### src/rtl/alu_exc_unit.sv
// alu_exc_unit: captures committing ALU results, accumulates sticky status
// flags and raises a precise exception (with cause and pc) for masked flags.
// FSM: IDLE accepts results; TRAP holds the pipeline until the handler acks;
// DRAIN adds one extra stall cycle before returning to IDLE.
// Optional feature: define ALU_EXC_COUNT_EN to add the saturating exc_count
// output that counts IDLE->TRAP transitions.
module alu_exc_unit #(
  parameter logic [7:0] EXC_MASK = 8'b0100_0100
) (
  input  logic        clk,
  input  logic        rst,
  input  logic        alu_valid,
  input  logic [31:0] ALU_result,
  input  logic [7:0]  ALU_status,
  input  logic [31:0] pc,
  input  logic        exc_ack,
  input  logic        flag_clr,
  output logic [31:0] result_q,
  output logic [7:0]  status_q,
  output logic [7:0]  sticky,
  output logic        exc_req,
  output logic [7:0]  exc_cause,
  output logic [31:0] epc,
  output logic        stall
`ifdef ALU_EXC_COUNT_EN
  ,
  output logic [7:0]  exc_count
`endif
);

  typedef enum logic [1:0] {
    IDLE  = 2'd0,
    TRAP  = 2'd1,
    DRAIN = 2'd2
  } state_t;

  state_t state_reg;
  state_t state_next;

  logic accept;
  logic exc_hit;

  // A result is taken only while the unit is not stalling upstream.
  assign accept  = alu_valid & ~stall;
  assign exc_hit = accept & ((ALU_status & EXC_MASK) != 8'h00);

  // State register; reset aborts any pending exception without an ack.
  always_ff @(posedge clk or posedge rst) begin
    if (rst) begin
      state_reg <= IDLE;
    end else begin
      state_reg <= state_next;
    end
  end

  // Next-state and outputs; exc_req/stall depend on the registered state only.
  always_comb begin
    state_next = state_reg;
    exc_req    = 1'b0;
    stall      = 1'b0;
    case (state_reg)
      IDLE: begin
        if (exc_hit) begin
          state_next = TRAP;
        end
      end
      TRAP: begin
        exc_req = 1'b1;
        stall   = 1'b1;
        if (exc_ack) begin
          state_next = DRAIN;
        end
      end
      DRAIN: begin
        stall      = 1'b1;
        state_next = IDLE;
      end
      default: begin
        state_next = IDLE;
      end
    endcase
  end

  // Capture of accepted result/status; reserved status bits read back as 0.
  always_ff @(posedge clk or posedge rst) begin
    if (rst) begin
      result_q <= 32'h0;
      status_q <= 8'h00;
    end else if (accept) begin
      result_q <= ALU_result;
      status_q <= {ALU_status[7:2], 2'b00};
    end
  end

  // Sticky flags: a clear coinciding with an acceptance keeps only the new status.
  always_ff @(posedge clk or posedge rst) begin
    if (rst) begin
      sticky <= 8'h00;
    end else if (flag_clr) begin
      sticky <= accept ? ALU_status : 8'h00;
    end else if (accept) begin
      sticky <= sticky | ALU_status;
    end
  end

  // Exception context is held until the next exception is captured.
  always_ff @(posedge clk or posedge rst) begin
    if (rst) begin
      exc_cause <= 8'h00;
      epc       <= 32'h0;
    end else if (exc_hit) begin
      exc_cause <= ALU_status & EXC_MASK;
      epc       <= pc;
    end
  end

`ifdef ALU_EXC_COUNT_EN
  // Saturating exception counter; a clear in the same cycle as a new trap counts it.
  always_ff @(posedge clk or posedge rst) begin
    if (rst) begin
      exc_count <= 8'h00;
    end else if (flag_clr) begin
      exc_count <= exc_hit ? 8'd1 : 8'd0;
    end else if (exc_hit && (exc_count != 8'hFF)) begin
      exc_count <= exc_count + 8'd1;
    end
  end
`endif

endmodule

### config.mk
export PLATFORM = asap7
export DESIGN_NAME = alu_exc_unit
export DESIGN_NICKNAME = d
export VERILOG_FILES = /design/src/rtl/alu_exc_unit.sv
export SDC_FILE = /design/constraint.sdc
export NUM_CORES = 1
export LEC_CHECK = 0
export ABC_AREA = 1
export ABC_CLOCK_PERIOD_IN_PS = 190
export BUFFER_PORTS_ARGS = -buffer_cell BUFx2_ASAP7_75t_R
export CAP_MARGIN = 10
export CELL_PAD_IN_SITES_DETAIL_PLACEMENT = 1
export CELL_PAD_IN_SITES_GLOBAL_PLACEMENT = 2
export CORE_ASPECT_RATIO = 0.6
export CORE_UTILIZATION = 29
export CORNER = BC
export CTS_CLUSTER_SIZE = 14
export DETAILED_ROUTE_END_ITERATION = 10
export GPL_ROUTABILITY_DRIVEN = 0
export PLACE_DENSITY_LB_ADDON = 0.12
export SKIP_CTS_REPAIR_TIMING = 1
export SLEW_MARGIN = 0
export SYNTH_ARGS = -nofsm -noshare
export SYNTH_HDL_FRONTEND = slang
export SYNTH_SLANG_ARGS = --single-unit
### constraint.sdc
# times in ps, capacitances in fF
create_clock -name clk -period 190 [get_ports clk]
set_input_delay 38 -clock clk [delete_from_list [all_inputs] [get_ports clk]]
set_output_delay 38 -clock clk [all_outputs]
set_load 1 [all_outputs]
==> results of run 1 <==
cells by family after synthesis:
kind of cell,Yosys count,synth area share [%]
buf+inv,115,10.7
flops,82,52.3
simple gates,111,20.4
other cells,2,0.147
compound gates,82,15.9
xor+xnor,2,0.540
metrics by stage:
stage / instance area [µm²] / power [mW]
CTS: 78.2 / 3.22
floorplan: 63.3 / 2.28
detailed placement: 76.5 / 2.79
finish: 81.5 / 3.21
global placement: 76.5 / 2.78
global route: 81.5 / 3.35
power by group through the flow:
stage	Clock [mW]	Combinational (mW)	Sequential [mW]
after global routing	0.460	1.61	1.28
after CTS	0.442	1.51	1.27
after detailed placement	0	1.51	1.29
after global placement	0	1.50	1.28
after floorplan	0	1.01	1.27
final	0.431	1.52	1.26
layout make-up:
class / instances / area share, %
Sequential cell: 82 / 38.1
Multi-Input combinational cell: 195 / 26.9
Timing Repair Buffer: 218 / 20.6
Tie cell: 90 / 4.83
Inverter: 85 / 4.58
Tap cell: 80 / 2.86
Clock buffer: 13 / 1.81
Clock inverter: 3 / 0.322
worst reg2reg max path, delay by kind of cell, from the launching register on:
kind	cells	stage delay [ps]
AND/OR/NAND/NOR	2	21
flip-flops	1	52
XOR/XNOR	1	24
buffers and inverters	2	44
AO/OA/AOI/OAI	1	27
worst max-delay path by stage:
stage	to	from	slack [ps]	cells past startpoint
2_1_floorplan	epc[0]$_DFFE_PP0P_	rst	3	1
3_3_place_gp	status_q[3]$_DFFE_PP0P_	state_reg[1]$_DFFE_PP0P_	22	6
3_5_place_dp	sticky[3]$_DFFE_PP0P_	state_reg[1]$_DFFE_PP0P_	19	6
4_1_cts	stall	state_reg[1]$_DFFE_PP0P_	-2	2
5_1_grt	stall	state_reg[1]$_DFFE_PP0P_	-0.7	2
6_report	stall	state_reg[1]$_DFFE_PP0P_	5	2
cells in the final DEF (no fill, tap or decap), drive strengths merged, types with 3 or more instances in the layout:
cell type,count
BUF,231
INV,88
DFFASRHQN,82
TIEHI,82
OAI21,78
NAND2,72
NAND3,32
TIELO,8
NOR2,6
AO21,3
per-layer routing:
| metal | global-route usage (%) | vias up | part of all wire [%] |
|---|---|---|---|
| M7 | 0 | - | 0 |
| M6 | 0 | 0 | 0 |
| M5 | 2.19 | 0 | 5.2 |
| M4 | 4.25 | 97 | 12 |
| M3 | 11.4 | 241 | 42 |
| M2 | 14.7 | 2342 | 41 |
| M1 | - | 1667 | - |
==> results by group, run 1 <==
Status
  • Status: complete, no violations

Route
  • M2 WL: just under 600 µm
  • M3 wire length: approximately 600 µm
  • Vias: 4347
  • Antenna viol nets, final: 0
  • Via density: 5.67
  • Drt total wl: ~1400 µm
  • DRT Pass-1 Iters: 4
  • DR WL/cell: 1.87 µm
  • DRT iter0 DRCs: between 60 and 70
  • DR WL M4: 165 µm
  • DRC: 0

STA
  • Final Hold Vio Count: 0
  • Post-route setup slack: 5.09 ps
  • Final setup viols: 0
  • Unrepaired setup endpoints after global routing: yes
  • Setup TNS: 0 ps
  • Final cycle utilization of the critical path: 97.3%
  • Hold slack: 2.13 ps
  • Tmin final: 185 ps
  • Max_slew headroom: 75.1%
  • Highest clock rate: roughly 5.4 GHz
  • Worst-margin pin slew: about 80 ps
  • Slew Viols, Final: 0
  • Clock skew: between 3 and 4 ps

Clock network
  • CTS sink cnt: between 80 and 90
  • Total CTS buffers: 9
  • Skew-Pair Late Insertion Delay: 48 ps
  • Clock Pin Slew Worst Setup and Hold Paths: roughly 20 ps
  • Max Root-Sink Buffers: 2
  • CTS tree: done
  • H-tree depth: 3
  • Clock tree root driver cell: BUFx4

Setup path
  • Reg2reg end: epc[22]$_DFFE_PP0P_
  • Reg2Reg Setup Slack: 10 ps
  • Slowest CP cell: DFFASRHQNx1
  • R2R depth: 6
  • WP buf/inv: 1
  • Req. time, crit path: between 150 and 200 ps
  • Critical path class: reg -> out
  • Cell class contributing the biggest share of worst-path delay: flip-flops
  • CP peak stage delay: 52 ps
  • Worst Setup End Kind: output pin
  • Crit Path Max Fanout: 4
  • R2r startpoint: state_reg[1]$_DFFE_PP0P_
  • Critical path cell sequence: XOR2x2 > BUFx3
  • CP Data Arrival Time: between 100 and 150 ps
  • Crit path launch type: register

Floorplanning
  • Core Rows: 40
  • Chip width: a little over 20 µm
  • Full die area: 268 µm²
  • Starting Density: around 30%
  • Core Box Area: between 150 and 200 µm²
  • Die Span Y: approximately 13 µm
  • # IOs: ~170

GRT
  • GR Overflow Total: 0
  • Maximum number of pins on one net before global-route repair: 34
  • Vias in the first global route: 4275
  • First-pass GRT wire length: ~2200 µm
  • Overall routing resource usage: 6.53%

Place
  • Input/output buffers: 158
  • Setup WS pre-CTS: roughly 19 ps
  • Placed Cells: approximately 710
  • DPL Wire Length: 1080 µm

Min path
  • Hold Path End: result_q[27]$_DFFE_PP0P_
  • Hold WC Path Type: in -> reg
  • Min-delay src: ALU_result[27]
  • Hold path depth: 3

Run
  • Maxcap violations: 0

Synth
  • Synth Cell Area: 59.4 µm²
  • Largest area contributor in the netlist: DFFASRHQNx1
  • Synth async-reset ratio: 100%
  • Synthesized flop and latch total: 82
  • Top-count cell post-synth: INVx1
  • Seq/Total Area, Yosys: 52.3%
  • Top FF cell, synth: DFFASRHQNx1
  • Synth Warn #: 1
  • Synth cell count leaders: INVx1, DFFASRHQNx1, OAI21x1
  • Yosys top cell area share: 52.3%
  • Avg Inst Size Synth: 0.151 µm²
  • Dominant cells by area after synthesis: DFFASRHQNx1, OAI21x1, NAND2x1
  • Yosys cell types: 18
  • Gate Count Post-Synth: 394

Power
  • Power share of the combinational group: 47.3%
  • Sw frac: 39.7%
  • Peak VDD IR: between 6 and 7 mV
  • Sequential power share: 39.3%
  • Leak: 36.2 nW
  • Internal power: 1.94 mW
  • P_sw: 1.28 mW
  • Power Density: 39400 mW/mm²
  • Clk network pwr share: 13.4%

Final layout
  • Area of the multi-input gates: 21.9 µm²
  • Filler cell count: 1306
  • Final cell count without fillers: between 700 and 800
  • Layout cell share with drive strength beyond 1: 34.7%
  • Area occupied by registers: 31.1 µm²
  • N_diodes: 0
  • Largest registers: epc: 32 flops, result_q: 32 flops, sticky: 8 flops
  • # nets final: 758
  • Synth-to-layout area growth: 37.1%
  • Core Util, Final: roughly 40%
No activity file was read; power rests on OpenSTA's default activity.
==> run 2: changes to the inputs <==
- ABC_AREA: 1 -> not set
- CORE_UTILIZATION: 29 -> 28
==> run 2 against run 1 <==
  * The run now ends with setup timing unresolved
  * Hold slack better by 2.4 ps
  * Power shrank 18%
  * Non-clock buffer count rose by 32
  * Critical path type unchanged
  * Largest cell class unchanged
  * Clock skew down 0.75 ps
  * Sequential share of layout area rose by 2.3 points
==> results by group, run 2 <==
Status
  • Status: complete, but fails checks
  • Violated checks: setup timing

Power
  • Leak: 34.3 nW (-5.1%)
  • Power Density: 34400 mW/mm² (-13%)
  • Peak VDD IR: 5.91 mV (-12%)
  • Tot Pwr: 2.64 mW (-18%)

Synth
  • Top FF cell, synth: DFFASRHQNx1
  • Avg Inst Size Synth: 0.146 µm² (-3.5%)
  • Synth cell count leaders: INVx1, DFFASRHQNx1, AO21x1
  • Gate Count Post-Synth: 363 (-7.9%)
  • Synth async-reset ratio: 100% (unchanged)
  • Top-count cell post-synth: INVx1
  • Largest area contributor in the netlist: DFFASRHQNx1
  • Synth Cell Area: 52.9 µm² (-11%)
  • Synthesized flop and latch total: 82 (unchanged)
  • Dominant cells by area after synthesis: DFFASRHQNx1, OA21x2, AO21x1
  • Seq/Total Area, Yosys: 58.8% (+6.5 points)
  • Yosys top cell area share: 58.8% (+6.5 points)
  • Yosys cell types: 15 (-3)
  • Synth Warn #: 1 (unchanged)

GRT
  • First-pass GRT wire length: 2160 µm (-0.23%)
  • Overall routing resource usage: 6.94% (+0.41 points)
  • GR Overflow Total: 0 (unchanged)
  • Vias in the first global route: 4194 (-1.9%)
  • Maximum number of pins on one net before global-route repair: 47 (+38%)

Floorplanning
  • Core Box Area: 186 µm² (-6.5%)
  • Starting Density: 28.4% (-1.5 points)
  • Core Rows: 39 (-2.5%)
  • Full die area: 250 µm² (-6.9%)
  • Die Span Y: 12.6 µm (-3.4%)
  • Chip width: 19.7 µm (-3.6%)
  • # IOs: 167 (unchanged)

Final layout
  • Synth-to-layout area growth: 45.5%
  • Largest registers: epc: 32 flops, result_q: 32 flops, sticky: 8 flops
  • Most common cell after layout, fill and taps aside: BUFx2
  • Area occupied by registers: 31.1 µm² (unchanged)
  • Filler cell count: 1230 (-5.8%)
  • N_diodes: 0 (unchanged)
  • Layout cell share with drive strength beyond 1: 49.8% (+15 points)
  • Area of the multi-input gates: 15.4 µm² (-30%)
  • # nets final: 757 (-0.13%)
  • Most frequent cells in the layout: BUFx2, INVx1, DFFASRHQNx1, TIEHIx1, AO21x1

Clock network
  • Clock Pin Slew Worst Setup and Hold Paths: 18 ps (-2 ps)
  • CTS sink cnt: 82 (unchanged)
  • Skew-Pair Late Insertion Delay: 47 ps (about the same)
  • CTS tree: done
  • Total CTS buffers: 9 (unchanged)
  • H-tree depth: 3 (unchanged)
  • Clock tree root driver cell: BUFx4
  • Max Root-Sink Buffers: 2 (unchanged)

Route
  • Vias: 4522 (+4.0%)
  • DR WL M4: 145 µm (-12%)
  • Uppermost routed layer: M5
  • DRT Pass-1 Iters: 2 (-2)
  • Drt total wl: 1450 µm (+0.77%)
  • DR WL/cell: 1.89 µm (+1.2%)
  • M3 wire length: 603 µm (-0.99%)
  • M2 WL: 615 µm (+5.3%)
  • Antenna viol nets, final: 0 (unchanged)
  • DRT iter0 DRCs: 110 (+69%)
  • DRC: 0 (unchanged)
  • Via density: 5.93 (+4.4%)

Setup path
  • Reg2reg end: epc[21]$_DFFE_PP0P_
  • Critical path cell sequence: XNOR2x2 > INVx2 > BUFx3
  • Crit Path Max Fanout: 8 (+4)
  • Req. time, crit path: 152 ps (about the same)
  • Critical path startpoint: state_reg[0]$_DFFE_PP0P_
  • Cell class contributing the biggest share of worst-path delay: flip-flops
  • CP Data Arrival Time: 158 ps (+11 ps)
  • Slowest CP cell: DFFASRHQNx1
  • R2r startpoint: state_reg[0]$_DFFE_PP0P_
  • Crit path launch type: register
  • CP peak stage delay: 49 ps (-3 ps)
  • R2R depth: 5 (-1)
  • Critical path class: reg -> out
  • Worst Setup End Kind: output pin
  • Reg2Reg Setup Slack: 7 ps (-2 ps)
  • WP buf/inv: 2 (+1)

STA
  • Final setup viols: 1 (+1)
  • Post-route setup slack: -6.01 ps (-11.1 ps)
  • Slew Viols, Final: 0 (unchanged)
  • Worst-margin pin slew: 91.2 ps (+11.6 ps)
  • Unrepaired setup endpoints after global routing: yes
  • Final cycle utilization of the critical path: 103% (+5.8 points)
  • Tmin final: 196 ps (+11.1 ps)
  • Final Hold Vio Count: 0 (unchanged)
  • Max_slew headroom: 71.5% (-3.6 points)
  • Highest clock rate: 5.10 GHz (-5.7%)
  • Clock skew: 2.42 ps (-0.750 ps)

Min path
  • Hold Path End: exc_cause[2]$_DFFE_PP0P_
  • Min-delay src: ALU_status[2]
  • Hold path depth: 3 (unchanged)
  • Hold WC Path Type: in -> reg

Place
  • Input/output buffers: 158 (unchanged)
  • DPL Wire Length: 1040 µm (-3.6%)
  • Setup WS pre-CTS: 19.3 ps (+0.296 ps)

Run
  • Maxcap violations: 0 (unchanged)
run 2: layout make-up:
cell class / instances / area share (%)
clock buffers: 12 / 1.61
clock inverters: 4 / 0.417
inverters: 87 / 4.99
multi-input cells: 160 / 20.0
flip-flops and latches: 82 / 40.4
well taps: 78 / 2.96
tie cells: 90 / 5.12
repair buffers: 250 / 24.4
run 2: kinds of logic after synthesis:
kind of cell	after synthesis	share of synthesized area [%]
compound gates	152	27.7
xor+xnor	1	0.303
buf+inv	119	11.9
flops	82	58.8
other cells	2	0.166
simple gates	7	1.16
run 2: report_power, final:
group / internal (mW) / leakage [nW] / switching, mW / total, mW
Clock: 0.162 / 1.15 / 0.229 / 0.391
Sequential: 0.960 / 9.96 / 0.0711 / 1.03
Combinational: 0.675 / 23.2 / 0.545 / 1.22
Total: 1.80 / 34.3 / 0.845 / 2.64
run 2: worst max-delay path by stage:
stage                           to  slack (ps)  cells past startpoint
4_1_cts                      stall         -15                      3
2_1_floorplan   epc[0]$_DFFE_PP0P_           3                      1
3_5_place_dp   epc[28]$_DFFE_PP0P_          19                      4
3_3_place_gp   epc[22]$_DFFE_PP0P_          22                      4
5_1_grt                      stall         -14                      3
6_report                     stall          -6                      3
run 2: worst min-delay path, delay by kind of cell:
kind / cells / cell delay [ps]
buffers and inverters: 2 / 20
AO/OA/AOI/OAI: 1 / 7
run 2: layer usage:
metal	vias up	GRT usage, %
M6	0	0
M4	94	4.54
M2	2485	15.9
M3	258	11.7
M1	1685	-
M5	0	2.62
M7	-	0
run 2: per-stage QoR:
stage               hold slack (ps)  cell area, µm²  util (%)  std cells  TNS [ps]
finish                         4.57            76.9      41.3        763     -6.01
global route                  0.869            76.9      41.3        763     -14.4
CTS                          -0.836            71.3      38.4        688     -15.4
detailed placement             38.9            69.8      37.5        672         0
global placement               38.7            69.8      37.5        672         0
floorplan                      37.4            56.7         -        451         0
==> run 3: changes to the inputs <==
- ABC_CLOCK_PERIOD_IN_PS: 190 -> 250
- CORE_UTILIZATION: 28 -> 33
- REMOVE_ABC_BUFFERS: not set -> 1
- clock period: 190 -> 250 ps (I/O delays scaled with it)
==> run 3 against run 2 <==
  * The flow now finishes without violations
  * Sequential share of layout area increased by 3.9 points
  * Critical path depth did not move
  * Die area fell by 13%
  * Final area is 8.7% lower
  * Largest power group unchanged
==> results by group, run 3 (same netlist as run 2, synthesis figures left out) <==
Final layout
  • Layout cell share with drive strength beyond 1: 42.5% (-7.3 points)
  • Most common cell after layout, fill and taps aside: BUFx2
  • # nets final: 675 (-11%)
  • N_diodes: 0 (unchanged)
  • Largest registers: epc: 32 flops, result_q: 32 flops, sticky: 8 flops
  • Synth-to-layout area growth: 32.8%
  • Most frequent cells in the layout: BUFx2, INVx1, DFFASRHQNx1, TIEHIx1, AO21x1

Floorplanning
  • Core Box Area: 159 µm² (-15%)
  • # IOs: 167 (unchanged)
  • Core Rows: 36 (-7.7%)
  • Full die area: 216 µm² (-13%)
  • Die Span Y: 11.8 µm (-6.6%)
  • Starting Density: 33.3% (+4.9 points)
  • Chip width: 18.3 µm (-7.1%)

STA
  • Max_slew headroom: 72.5% (+0.97 points)
  • Final Hold Vio Count: 0 (unchanged)
  • Post-route setup slack: 18.6 ps (+24.6 ps)
  • Final setup viols: 0 (-1)
  • Setup TNS: 0 ps (+6.01 ps)
  • Clock skew: 2.30 ps (-0.125 ps)
  • Tmin final: 231 ps
  • Worst-margin pin slew: 88.1 ps (-3.10 ps)
  • Hold slack: 13.9 ps (+9.31 ps)
  • Highest clock rate: 4.32 GHz
  • Final cycle utilization of the critical path: ~93%
  • Unrepaired setup endpoints after global routing: no
  • Slew Viols, Final: 0 (unchanged)

Clock network
  • CTS tree: done
  • CTS sink cnt: 82 (unchanged)
  • Clock tree root driver cell: BUFx4
  • Total CTS buffers: 9 (unchanged)
  • Clock Pin Slew Worst Setup and Hold Paths: 20 ps (+2 ps)
  • Skew-Pair Late Insertion Delay: 46 ps (about the same)
  • Max Root-Sink Buffers: 2 (unchanged)
  • H-tree depth: 3 (unchanged)

GRT
  • Vias in the first global route: 4090 (-2.5%)
  • Overall routing resource usage: 7.68% (+0.74 points)
  • First-pass GRT wire length: 2100 µm (-2.7%)
  • GR Overflow Total: 0 (unchanged)
  • Maximum number of pins on one net before global-route repair: 41 (-13%)

Min path
  • Hold WC Path Type: in -> reg
  • Hold Path End: epc[26]$_DFFE_PP0P_
  • Hold path depth: 2 (-1)
  • Min-delay src: pc[26]

Power
  • Sw frac: 31.9% (-0.12 points)
  • Peak VDD IR: 6.55 mV (+11%)
  • Leak: 30.1 nW (-12%)
  • Power share of the combinational group: 44.9% (-1.3 points)
  • Clk network pwr share: 14.8% (about the same)
  • Sequential power share: 40.4% (+1.4 points)
  • Power Density: 27700 mW/mm² (-19%)
  • P_sw: 620 µW (-27%)
  • Internal power: 1.33 mW (-26%)

Setup path
  • Slowest CP cell: DFFASRHQNx1
  • Crit path launch type: register
  • WP buf/inv: 2 (unchanged)
  • R2r startpoint: state_reg[1]$_DFFE_PP0P_
  • R2R depth: 4 (-1)
  • CP peak stage delay: 51 ps (+2 ps)
  • Cell class contributing the biggest share of worst-path delay: flip-flops
  • Critical path class: reg -> out
  • Critical path cell sequence: XNOR2x2 > INVx1 > BUFx2
  • Reg2reg end: result_q[11]$_DFFE_PP0P_
  • Crit Path Max Fanout: 18 (+10)
  • CP Depth: 3 (unchanged)
  • Req. time, crit path: 200 ps (+48 ps)
  • Reg2Reg Setup Slack: 45 ps (+38 ps)
  • Worst Setup End Kind: output pin
  • CP Data Arrival Time: 181 ps (+23 ps)

Status
  • Status: complete, no violations

Place
  • DPL Wire Length: 999 µm (-4.1%)
  • Setup WS pre-CTS: 46.1 ps (+26.8 ps)
  • Input/output buffers: 158 (unchanged)

Route
  • Drt total wl: 1360 µm (-5.7%)
  • DRT Pass-1 Iters: 4 (+2)
  • DRC: 0 (unchanged)
  • Via density: 6.15 (+3.7%)
  • Antenna viol nets, final: 0 (unchanged)
  • DR WL/cell: 2.03 µm (+7.1%)
  • Vias: 4131 (-8.6%)
  • DRT iter0 DRCs: 96 (-13%)

Run
  • Maxcap violations: 0 (unchanged)
run 3: cell types whose count changed in the layout (fill, tap and decap cells not counted), moves of 2 or more:
cell,delta
BUFx6f,-3
INVx3,-2
BUFx2,-72
BUFx3,-7
run 3: final cells by class:
cell class                      instances  area [µm²]
Tap cell                               72        2.10
Fill cell                            1094        88.3
Clock inverter                          2       0.175
Multi-Input combinational cell        160        15.4
Timing Repair Buffer                  168        12.5
Sequential cell                        82        31.1
Inverter                               87        3.82
Tie cell                               90        3.94
Clock buffer                           11        1.22
run 3: worst max path at each step:
stage | from | to | slack [ps]
4_1_cts | state_reg[1]$_DFFE_PP0P_ | stall | 15
6_report | state_reg[1]$_DFFE_PP0P_ | stall | 19
3_3_place_gp | state_reg[1]$_DFFE_PP0P_ | result_q[28]$_DFFE_PP0P_ | 49
3_5_place_dp | state_reg[1]$_DFFE_PP0P_ | result_q[15]$_DFFE_PP0P_ | 46
5_1_grt | state_reg[1]$_DFFE_PP0P_ | stall | 7
2_1_floorplan | state_reg[1]$_DFFE_PP0P_ | result_q[0]$_DFFE_PP0P_ | -53
run 3: per-stage QoR:
stage | instances | area [µm²] | utilization (%) | total power [mW]
2_1_floorplan | 419 | 54.2 | - | 1.37
3_3_place_gp | 659 | 68.8 | 43.4 | 1.67
6_report | 672 | 70.2 | 44.3 | 1.95
3_5_place_dp | 659 | 68.8 | 43.4 | 1.68
5_1_grt | 672 | 70.2 | 44.3 | 2.02
4_1_cts | 672 | 70.2 | 44.3 | 1.96
run 3: worst register-to-register path: cells and delay by family (launching register included):
kind / cells / stage delay (ps)
buf+inv: 1 / 41
simple gates: 1 / 15
flops: 1 / 51
xor+xnor: 1 / 47
compound gates: 1 / 38
run 3: power groups by stage:
stage / sequential, mW / clock [mW] / combinational (mW)
after floorplan: 0.798 / 0 / 0.568
after global placement: 0.799 / 0 / 0.874
after detailed placement: 0.801 / 0 / 0.881
after CTS: 0.787 / 0.293 / 0.885
after global routing: 0.792 / 0.306 / 0.924
final: 0.785 / 0.287 / 0.873
run 3: per-layer routing:
metal  vias up  wire [µm]  GRT usage, %
M4          93        142          3.93
M2        2256        576          18.3
M5           0         84          2.94
M3         264        559          13.1
M7           -          0             0
M6           0          0             0
M1        1518          -             -
